File: src/rtl/avst_field_filter_if.sv
// avst_field_filter_if
//   One Avalon-ST stream: data, valid, ready, startofpacket, endofpacket.
//   master : drives data/valid/startofpacket/endofpacket, receives ready
//   slave  : receives data/valid/startofpacket/endofpacket, drives ready
interface avst_field_filter_if #(
   parameter int DATA_WIDTH = 8
);
   logic [DATA_WIDTH-1:0] data;
   logic                  valid;
   logic                  ready;
   logic                  startofpacket;
   logic                  endofpacket;

   modport master (output data, valid, startofpacket, endofpacket, input ready);
   modport slave  (input data, valid, startofpacket, endofpacket, output ready);
endinterface

File: src/rtl/avst_field_filter.sv
// avst_field_filter
//   Sits in front of a deinterlacer. Control packets are buffered so that the
//   field type in beat 9 can be examined before anything is emitted. F1 fields
//   (control packet plus the following video packets) are discarded; F0,
//   progressive and ancillary packets are forwarded. Video packets are
//   length-checked against one field of WIDTH x HEIGHT/2 pixels plus header.
// Ports
//   clock, reset    : sole clock, asynchronous active-high reset
//   din             : Avalon-ST video sink (interlaced fields)
//   dout            : Avalon-ST source towards the deinterlacer (one register stage)
//   fields_kept     : wrapping count of forwarded F0/progressive video packets
//   fields_dropped  : wrapping count of discarded F1 video packets
//   len_err         : sticky video packet length mismatch flag
module avst_field_filter #(
   parameter int SYMBOLS_PER_BEAT = 1,
   parameter int BITS_PER_SYMBOL  = 8,
   parameter int WIDTH            = 640,
   parameter int HEIGHT           = 480
) (
   input  logic                clock,
   input  logic                reset,
   avst_field_filter_if.slave  din,
   avst_field_filter_if.master dout,
   output logic [15:0]         fields_kept,
   output logic [15:0]         fields_dropped,
   output logic                len_err
);
   localparam int          DATA_WIDTH = SYMBOLS_PER_BEAT * BITS_PER_SYMBOL;
   localparam logic [19:0] N_BEATS    = 20'(1 + (WIDTH * HEIGHT) / 2);

   typedef enum logic [2:0] {IDLE, CTRL_CAPTURE, CTRL_EMIT, PASS, DROP} state_t;
   state_t state, state_nxt;

   logic [DATA_WIDTH-1:0] cap_buf [10];
   logic [3:0]            cap_cnt;
   logic                  cap_eop;
   logic [3:0]            emit_idx;
   logic [19:0]           beat_cnt;
   logic                  vid_pkt;     // current packet is video and still counted
   logic                  drop_flag;
   logic                  ready_en;    // holds din.ready low until the first edge after reset
   logic                  out_valid, out_sop, out_eop;
   logic [DATA_WIDTH-1:0] out_data;
   logic                  rdy;

   logic       out_free, accept, idle_sop, is_ctrl, is_video, drop_start;
   logic       cap_beat, cap_end, cap_f1, fwd_beat, fwd_eop, vid_beat, vid_end;
   logic       len_bad, force_cut, emit_fire, emit_last;
   logic [3:0] cap_pos;
   logic [19:0] cnt_now;

   assign out_free   = !out_valid || dout.ready;
   assign accept     = din.valid && rdy;
   assign idle_sop   = (state == IDLE) && accept && din.startofpacket;
   assign is_ctrl    = (din.data[3:0] == 4'hF);
   assign is_video   = (din.data[3:0] == 4'h0);
   assign drop_start = idle_sop && is_video && drop_flag;

   assign cap_beat = accept && ((state == CTRL_CAPTURE) || (idle_sop && is_ctrl));
   assign cap_pos  = (state == CTRL_CAPTURE) ? cap_cnt : 4'd0;
   assign cap_end  = cap_beat && (din.endofpacket || (cap_pos == 4'd9));
   // Beat 9 carries the field type: bit3 = interlaced, bit2 = F1
   assign cap_f1   = (cap_pos == 4'd9) && din.data[3] && din.data[2];

   assign fwd_beat  = accept && ((state == PASS) ||
                      (idle_sop && !is_ctrl && !(is_video && drop_flag)));
   assign vid_beat  = fwd_beat && ((state == IDLE) ? is_video : vid_pkt);
   assign cnt_now   = (state == IDLE) ? 20'd1 : beat_cnt + 20'd1;
   assign fwd_eop   = din.endofpacket || (vid_beat && (cnt_now == N_BEATS));
   assign vid_end   = vid_beat && (din.endofpacket || (cnt_now == N_BEATS));
   assign len_bad   = !(din.endofpacket && (cnt_now == N_BEATS));
   // Full field delivered but no eop yet: truncate here and swallow the rest
   assign force_cut = vid_beat && (cnt_now == N_BEATS) && !din.endofpacket;

   assign emit_fire = (state == CTRL_EMIT) && out_free;
   assign emit_last = (emit_idx == cap_cnt - 4'd1);

   assign din.ready          = rdy;
   assign dout.valid         = out_valid;
   assign dout.data          = out_data;
   assign dout.startofpacket = out_sop;
   assign dout.endofpacket   = out_eop;

   always_comb begin
      rdy = 1'b0;
      if (ready_en) begin
         case (state)
            IDLE, PASS:         rdy = out_free;
            CTRL_CAPTURE, DROP: rdy = 1'b1;
            default:            rdy = 1'b0;
         endcase
      end
   end

   always_ff @(posedge clock or posedge reset) begin
      if (reset) state <= IDLE;
      else       state <= state_nxt;
   end

   always_comb begin
      state_nxt = state;
      case (state)
         IDLE: if (idle_sop) begin
            if (is_ctrl)         state_nxt = cap_end ? CTRL_EMIT : CTRL_CAPTURE;
            else if (drop_start) state_nxt = din.endofpacket ? IDLE : DROP;
            else if (!fwd_eop)   state_nxt = PASS;
         end
         CTRL_CAPTURE: if (cap_end) begin
            if (cap_f1) state_nxt = din.endofpacket ? IDLE : DROP;
            else        state_nxt = CTRL_EMIT;
         end
         CTRL_EMIT: if (emit_fire && emit_last) state_nxt = cap_eop ? IDLE : PASS;
         PASS:      if (fwd_beat && fwd_eop) state_nxt = force_cut ? DROP : IDLE;
         DROP:      if (accept && din.endofpacket) state_nxt = IDLE;
         default:   state_nxt = IDLE;
      endcase
   end

   always_ff @(posedge clock) begin
      if (cap_beat) cap_buf[cap_pos] <= din.data;
   end

   always_ff @(posedge clock or posedge reset) begin
      if (reset) begin
         ready_en       <= 1'b0;
         out_valid      <= 1'b0;
         out_sop        <= 1'b0;
         out_eop        <= 1'b0;
         out_data       <= '0;
         cap_cnt        <= 4'd0;
         cap_eop        <= 1'b0;
         emit_idx       <= 4'd0;
         beat_cnt       <= 20'd0;
         vid_pkt        <= 1'b0;
         drop_flag      <= 1'b0;
         fields_kept    <= 16'd0;
         fields_dropped <= 16'd0;
         len_err        <= 1'b0;
      end else begin
         ready_en <= 1'b1;

         if (fwd_beat) begin
            out_valid <= 1'b1;
            out_data  <= din.data;
            out_sop   <= (state == IDLE);
            out_eop   <= fwd_eop;
         end else if (emit_fire) begin
            out_valid <= 1'b1;
            out_data  <= cap_buf[emit_idx];
            out_sop   <= (emit_idx == 4'd0);
            out_eop   <= cap_eop && emit_last;
         end else if (dout.ready) begin
            out_valid <= 1'b0;
         end

         if (cap_beat) begin
            cap_cnt  <= cap_pos + 4'd1;
            emit_idx <= 4'd0;
            if (cap_end) begin
               cap_eop   <= din.endofpacket;
               drop_flag <= cap_f1;
            end
         end
         if (emit_fire) emit_idx <= emit_idx + 4'd1;

         if (fwd_beat) beat_cnt <= cnt_now;
         if (idle_sop) vid_pkt <= is_video;
         if (force_cut) vid_pkt <= 1'b0;

         if (vid_end) fields_kept <= fields_kept + 16'd1;
         if (vid_end && len_bad) len_err <= 1'b1;
         if ((drop_start && din.endofpacket) ||
             ((state == DROP) && accept && din.endofpacket && vid_pkt))
            fields_dropped <= fields_dropped + 16'd1;
      end
   end
endmodule
File: src/flat_wrapper.sv
// flat-port wrapper written by rule: the top's interface ports become plain ports
module avst_field_filter_flat 
#(
   parameter int SYMBOLS_PER_BEAT = 1,
   parameter int BITS_PER_SYMBOL  = 8,
   parameter int WIDTH            = 640,
   parameter int HEIGHT           = 480
)
  (clock, reset, fields_kept, fields_dropped, len_err, din_data, din_valid, din_startofpacket, din_endofpacket, din_ready, dout_data, dout_valid, dout_startofpacket, dout_endofpacket, dout_ready);
  avst_field_filter_if din_i ();
  avst_field_filter_if dout_i ();
  input  logic clock;
  input  logic reset;
  output logic [15:0] fields_kept;
  output logic [15:0] fields_dropped;
  output logic len_err;
  input wire logic [$bits(din_i.data)-1:0] din_data;
  input wire logic [$bits(din_i.valid)-1:0] din_valid;
  input wire logic [$bits(din_i.startofpacket)-1:0] din_startofpacket;
  input wire logic [$bits(din_i.endofpacket)-1:0] din_endofpacket;
  output wire logic [$bits(din_i.ready)-1:0] din_ready;
  output wire logic [$bits(dout_i.data)-1:0] dout_data;
  output wire logic [$bits(dout_i.valid)-1:0] dout_valid;
  output wire logic [$bits(dout_i.startofpacket)-1:0] dout_startofpacket;
  output wire logic [$bits(dout_i.endofpacket)-1:0] dout_endofpacket;
  input wire logic [$bits(dout_i.ready)-1:0] dout_ready;
  assign din_i.data = din_data;
  assign din_i.valid = din_valid;
  assign din_i.startofpacket = din_startofpacket;
  assign din_i.endofpacket = din_endofpacket;
  assign din_ready = din_i.ready;
  assign dout_data = dout_i.data;
  assign dout_valid = dout_i.valid;
  assign dout_startofpacket = dout_i.startofpacket;
  assign dout_endofpacket = dout_i.endofpacket;
  assign dout_i.ready = dout_ready;
  avst_field_filter #(.SYMBOLS_PER_BEAT(SYMBOLS_PER_BEAT), .BITS_PER_SYMBOL(BITS_PER_SYMBOL), .WIDTH(WIDTH), .HEIGHT(HEIGHT)) u_core (.clock(clock), .reset(reset), .din(din_i), .dout(dout_i), .fields_kept(fields_kept), .fields_dropped(fields_dropped), .len_err(len_err));
endmodule
File: config.mk
export PLATFORM = ihp-sg13g2
export DESIGN_NAME = avst_field_filter_flat
export DESIGN_NICKNAME = d
export VERILOG_FILES = /design/src/rtl/avst_field_filter_if.sv /design/src/rtl/avst_field_filter.sv /design/src/flat_wrapper.sv
export SDC_FILE = /design/constraint.sdc
export NUM_CORES = 1
export LEC_CHECK = 0
export BUFFER_PORTS_ARGS = -buffer_cell sg13g2_buf_2
export CORE_AREA = 18 18 190 193
export DETAILED_ROUTE_END_ITERATION = 10
export DIE_AREA = 0 0 208 211
export PLACE_DENSITY = 0.7
export SYNTH_ARGS = -nofsm -noshare
export SYNTH_HDL_FRONTEND = slang
export SYNTH_SLANG_ARGS = --single-unit
File: constraint.sdc
create_clock -name clock -period 2.25 [get_ports clock]
set_clock_uncertainty 0.15 [all_clocks]
set_input_delay 0.5625 -clock clock [delete_from_list [all_inputs] [get_ports clock]]
set_output_delay 0.5625 -clock clock [all_outputs]
set_load 0.02 [all_outputs]
==> results.toml, run 1 <==
[drt]
via_per_inst = 6.16
ant_nets = 0
drt-wirelength-per-cell_um = 27.1
drcViolationCount = 0
drt_iter0_markers = 367
vias = 5744
detail_route.wirelength_um = 25300
drtPass1Iterations = 4

[logic_synthesis]
netlist_area_mm2 = 0.0145
ys_ff_latch = 159
synth_top_flop_cell = "dfrbpq_1"
yosys.area.top_type = "dfrbpq_1"
synth-warning-count = 1
synth_cell_types = 35
yosys-top-cells-area = "dfrbpq_1 54%, mux2_1 12%, mux4_1 4.2%"
ys_seq_area_frac = 0.536
synth_top_area_frac = 0.536
syn_inst = 733
syn_area_per_cell_um2 = 19.8

[setup_path]
start_kind = "flop"
cp_slowest_cell = "dfrbpq_1"
critPathMaxStageDelay_ns = 0.26
end_kind = "primary output"
crit_required_ns = 1.54
worstPathMaxFanout = 6
criticalPathCategory = "reg2out"
arrival_ns = 1.28
cp_cell_sequence = "buf_1, or2_1, a21oi_1, nor3_1, buf_2"

[floorplanning]
rows = 46
start_util = 0.488
die-height_um = 211
fp.dieW_um = 208
coreArea_mm2 = 0.0298
tapCellCount = 0
dieArea_mm2 = 0.0439
ios = 59

[clocking]
clk_latency_ns = 0.37
clk_path_buf_depth = 3
clk_pin_slew_ns = 0.02
cts_made_buffers = 49
ctsHoldBuffers = 0
postCtsSetupRepairBufs = 0
cts_resized = 0
clock_sinks = 159
cts_tree = "built"
cts_root_buf = "buf_8"
htreeDepth = 5

[status]
status = "complete, but fails checks"
failed_checks = "max-fanout violations"

[cells_and_area]
nNetsFinal = 948
instances_no_fill = 933
final_cell_mix = "159 x dfrbpq_1, 94 x mux2_1, 81 x tiehi"
syn_to_final_growth_pct = 18.4
diodes = 0
mostFrequentLayoutCell = "dfrbpq_1"
layout-drive-gt1-share = 0.145

[placement]
port_buffers = 58
place_inst = 883
gp_congestion = 0.454
hpwlAfterDp_um = 18500

[grt]
grt_pass1_vias = 5967
grt_max_degree = 17
antenna_found_initial = 0
overflow = 0
grt_pass1_wl_um = 39600
gr-usage-all-layers = 0.0781

[pwr]
p_per_area_mw_per_mm2 = 534
clkPwrFrac = 0.329
swShare = 0.209
internal_power_w = 0.00726
vdd_drop_max_mv = 10.9
seqPwrFrac = 0.495
pwr-share-comb = 0.175
switchingPower_w = 0.00192
p_leak_nw = 896

[sta]
period_share = 0.885
worstMarginPinSlew_ns = 0.348
drv_slew = 0
finalCriticalPeriod_ns = 1.99
drv_fanout = 1
max_slew_margin = 0.861
fin_hold_ws_ns = 0.128
rsz0062_at_grt = "no"
tns_ns = 0
fmax_ghz = 0.502
setup_violations = 0
hold_viol = 0

[hold_path]
min_path_type = "reg2reg"

[flow_run]
cap_violations = 0
## worst paths after layout
path	startpoint	end	slack, ns	cells past startpoint
max	u_core.state[0]$_DFFE_PP0P_	din_ready	0.26	5
min	u_core.fields_kept[15]$_DFFE_PP0P_	u_core.fields_kept[15]$_DFFE_PP0P_	0.13	1
max reg2reg	u_core.state[0]$_DFFE_PP0P_	u_core.cap_buf[7][6]$_DFFE_PP_	0.29	9
min reg2reg	u_core.fields_kept[15]$_DFFE_PP0P_	u_core.fields_kept[15]$_DFFE_PP0P_	0.13	1
max in group asynchronous	reset	u_core.dout.data[7]$_DFFE_PP0P_	1.14	4
min in group asynchronous	reset	u_core.fields_kept[7]$_DFFE_PP0P_	0.32	2
## critical path, delay by kind of cell, from the launching register on
family,cells,cell delay [ns]
AO/OA/AOI/OAI,1,0.14
AND/OR/NAND/NOR,2,0.23
buffers and inverters,2,0.27
flip-flops,1,0.26
## flip-flops by register name, indices dropped and copies added, names as in the netlist, 3 cells and up
name / cells
u_core.state: 3
u_core.emit_idx: 4
u_core.cap_buf: 80
u_core.fields_kept: 16
u_core.beat_cnt: 20
u_core.dout.data: 8
u_core.fields_dropped: 16
u_core.cap_cnt: 4
## cells in the mapped netlist (11+ instances only)
cell,n
dfrbpq_1,159
mux2_1,94
o21ai_1,65
nand2_1,54
buf_1,48
nand3_1,31
nor2_1,31
a21oi_1,27
xnor2_1,27
inv_1,23
nand2b_1,20
mux4_1,16
xor2_1,15
a22oi_1,14
nand4_1,14
buf_2,12
and2_1,11
nor3_1,11
## kinds of logic after synthesis
kind of cell              count (synthesis)  synth area share
DFF                                     159             0.536
buffers and inverters                    87            0.0453
AOI/OAI and AO/OA                       116            0.0771
muxes                                   110             0.159
and+or+nand+nor                         218             0.140
other                                     1          0.000499
xor gates and xnor gates                 42            0.0419
## stage by stage
stage                     setup WS (ns)  instance area, um2  utilization  power, W
final                             0.259               17200        0.578   0.00918
after global routing              0.123               17200        0.578   0.00953
after CTS                         0.236               17200        0.578   0.00922
after detailed placement         0.0280               15700        0.527   0.00617
after global placement           0.0785               15700        0.527   0.00616
after floorplan                   0.122               15100            -   0.00579
## per-layer routing
metal | part of all wire | routed length [um] | global-route usage | up-vias
Metal5 | 0 | 0 | 0 | -
Metal1 | - | - | - | 3043
Metal3 | 0.44 | 11100 | 0.124 | 121
Metal2 | 0.53 | 13300 | 0.191 | 2580
Metal4 | 0.033 | 832 | 0.00337 | 0
## power groups by stage
| stage | Combinational (W) | Sequential (W) | Clock [W] |
|---|---|---|---|
| after detailed placement | 0.00159 | 0.00458 | 0 |
| after global placement | 0.00158 | 0.00458 | 0 |
| after floorplan | 0.00129 | 0.00450 | 0 |
| final | 0.00161 | 0.00455 | 0.00302 |
| after global routing | 0.00174 | 0.00459 | 0.00320 |
| after CTS | 0.00161 | 0.00455 | 0.00306 |
## area by class of cell
type	instances	area [um2]
inverters	23	127
clock inverters	1	5.44
flip-flops and latches	159	7790
tie cells	81	588
multi-input cells	486	6080
clock buffers	49	1500
fillers	1534	12600
repair buffers	134	1110
Note: power is estimated with default switching activity, not from simulation.
==> run 2: changes to the inputs <==
--- a/config.mk
+++ b/config.mk
@@ -6,10 +6,11 @@
 export NUM_CORES = 1
 export LEC_CHECK = 0
 export BUFFER_PORTS_ARGS = -buffer_cell sg13g2_buf_2
-export CORE_AREA = 18 18 190 193
+export CORE_AREA = 18 18 223 226
 export DETAILED_ROUTE_END_ITERATION = 10
-export DIE_AREA = 0 0 208 211
-export PLACE_DENSITY = 0.7
+export DIE_AREA = 0 0 241 244
+export PLACE_DENSITY = 0.52
+export RECOVER_POWER = 50
 export SYNTH_ARGS = -nofsm -noshare
 export SYNTH_HDL_FRONTEND = slang
 export SYNTH_SLANG_ARGS = --single-unit
==> results.toml, run 2 (synthesis gave the netlist of run 1 again) <==
[status]
status = "complete, but fails checks"
failed_checks = "max-fanout violations"

[setup_path]
cp_slowest_cell = "nor4_1"
worstPathMaxFanout = 8
crit_family = "simple AND/OR/NAND/NOR gates"
crit_cells = 7
crit_required_ns = 2.35
path_buf_inv = 0
regToRegSetupSlack_ns = 0.20
criticalPathCategory = "reg2reg"
end_kind = "flop"
arrival_ns = 2.14
critPathMaxStageDelay_ns = 0.45
r2r-start = "u_core.state[2]$_DFFE_PP0P_"
start_kind = "flop"
cp_cell_sequence = "or2_1, a21oi_1, nor4_1, and4_1, and3_1, nand4_1, xnor2_1"
rr_worst_depth = 7
reg2reg_to = "u_core.fields_dropped[15]$_DFFE_PP0P_"

[sta]
worstMarginPinSlew_ns = 0.489
fin_hold_ws_ns = 0.119
period_share = 0.909
hold_viol = 0
drv_fanout = 1
setup_violations = 0
drv_slew = 0
fmax_ghz = 0.489
final.setup.worst_slack_ns = 0.205
finalCriticalPeriod_ns = 2.05
tns_ns = 0
rsz0062_at_grt = "no"
max_slew_margin = 0.805

[floorplanning]
dieArea_mm2 = 0.0588
tapCellCount = 0
start_util = 0.348
die-height_um = 244
coreArea_mm2 = 0.0417
rows = 54
fp.dieW_um = 241
ios = 59

[pwr]
vdd_drop_max_mv = 6.08
p_per_area_mw_per_mm2 = 538
p_leak_nw = 1630

[clocking]
clk_latency_ns = 0.37
ctsHoldBuffers = 0
clock_sinks = 159
cts_made_buffers = 49
cts_resized = 0
htreeDepth = 5
clk_path_buf_depth = 3
cts_tree = "built"
clk_pin_slew_ns = 0.03
cts_root_buf = "buf_8"
postCtsSetupRepairBufs = 0

[cells_and_area]
mostFrequentLayoutCell = "dfrbpq_1"
largestRegisters = "u_core.cap_buf (80), u_core.beat_cnt (20)"
syn_to_final_growth_pct = 18.0
layout-drive-gt1-share = 0.0895
final_cell_mix = "159 x dfrbpq_1, 116 x buf_1, 94 x mux2_1"
largest_register = "u_core.cap_buf"
utilization = 0.411
nNetsFinal = 954
fill_cells = 2536
largest_reg_flops = 80
diodes = 0

[grt]
grt_max_degree = 17
antenna_found_initial = 0
gr-usage-all-layers = 0.0614
grt_pass1_wl_um = 41500
grt_pass1_vias = 6104
overflow = 0

[drt]
wl_metal3_um = 12400
via_per_inst = 6.14
detail_route.wirelength_um = 26800
vias = 5763
drcViolationCount = 0
drt-wirelength-per-cell_um = 28.5
drtPass1Iterations = 4
metal2Wirelength_um = 13800
wl_metal4_um = 572
drt_iter0_markers = 246
ant_nets = 0

[hold_path]
min_from = "u_core.fields_kept[15]$_DFFE_PP0P_"
hold_depth = 1
min_path_type = "reg2reg"
hold_path_end = "u_core.fields_kept[15]$_DFFE_PP0P_"

[placement]
hpwlAfterDp_um = 19800
gp_congestion = 0.441
port_buffers = 58
dp_slack_ns = 0.0699

[flow_run]
cap_violations = 0
-- run 2: cell types whose count changed in the layout (fill, tap and decap cells not counted), sizes merged --
| cell | change |
|---|---|
| buf | +6 |
-- run 2: area by class of cell --
cell class	count	area (um2)	share of cell area
clock inverter	1	5.44	0.000317
timing repair buffer	140	1070	0.0624
inverter	23	125	0.00730
sequential	159	7790	0.454
tie	81	588	0.0343
multi-input combinational	486	6070	0.354
clock buffer	49	1500	0.0877
-- run 2: power by group --
group | internal (W) | total (W) | switching (W)
combinational | 0.000809 | 0.00164 | 0.000833
clock | 0.00211 | 0.00306 | 0.000950
sequential | 0.00433 | 0.00452 | 0.000190
total | 0.00725 | 0.00922 | 0.00197
-- run 2: routing by layer --
metal	up-vias	track usage	share of wire
Metal5	-	0	0
Metal4	0	0.00181	0.021
Metal3	73	0.102	0.46
Metal2	2645	0.146	0.51
Metal1	3045	-	-
-- run 2: metrics by stage --
stage,power (W),cell area (um2),cells
after floorplan,0.00579,15100,813
after global placement,0.00623,15700,889
after detailed placement,0.00623,15700,889
after CTS,0.00930,17300,939
after global routing,0.00959,17100,939
final,0.00922,17100,939
-- run 2: worst max path at each step --
stage                                      startpoint                                    end  slack, ns
after floorplan                           din_data[1]  u_core.fields_dropped[15]$_DFFE_PP0P_       0.12
after global placement                    din_data[1]  u_core.fields_dropped[15]$_DFFE_PP0P_       0.08
after detailed placement                  din_data[1]  u_core.fields_dropped[15]$_DFFE_PP0P_       0.07
after CTS                 u_core.state[2]$_DFFE_PP0P_                              din_ready       0.27
after global routing      u_core.state[2]$_DFFE_PP0P_  u_core.fields_dropped[15]$_DFFE_PP0P_       0.08
final                     u_core.state[2]$_DFFE_PP0P_  u_core.fields_dropped[15]$_DFFE_PP0P_       0.20
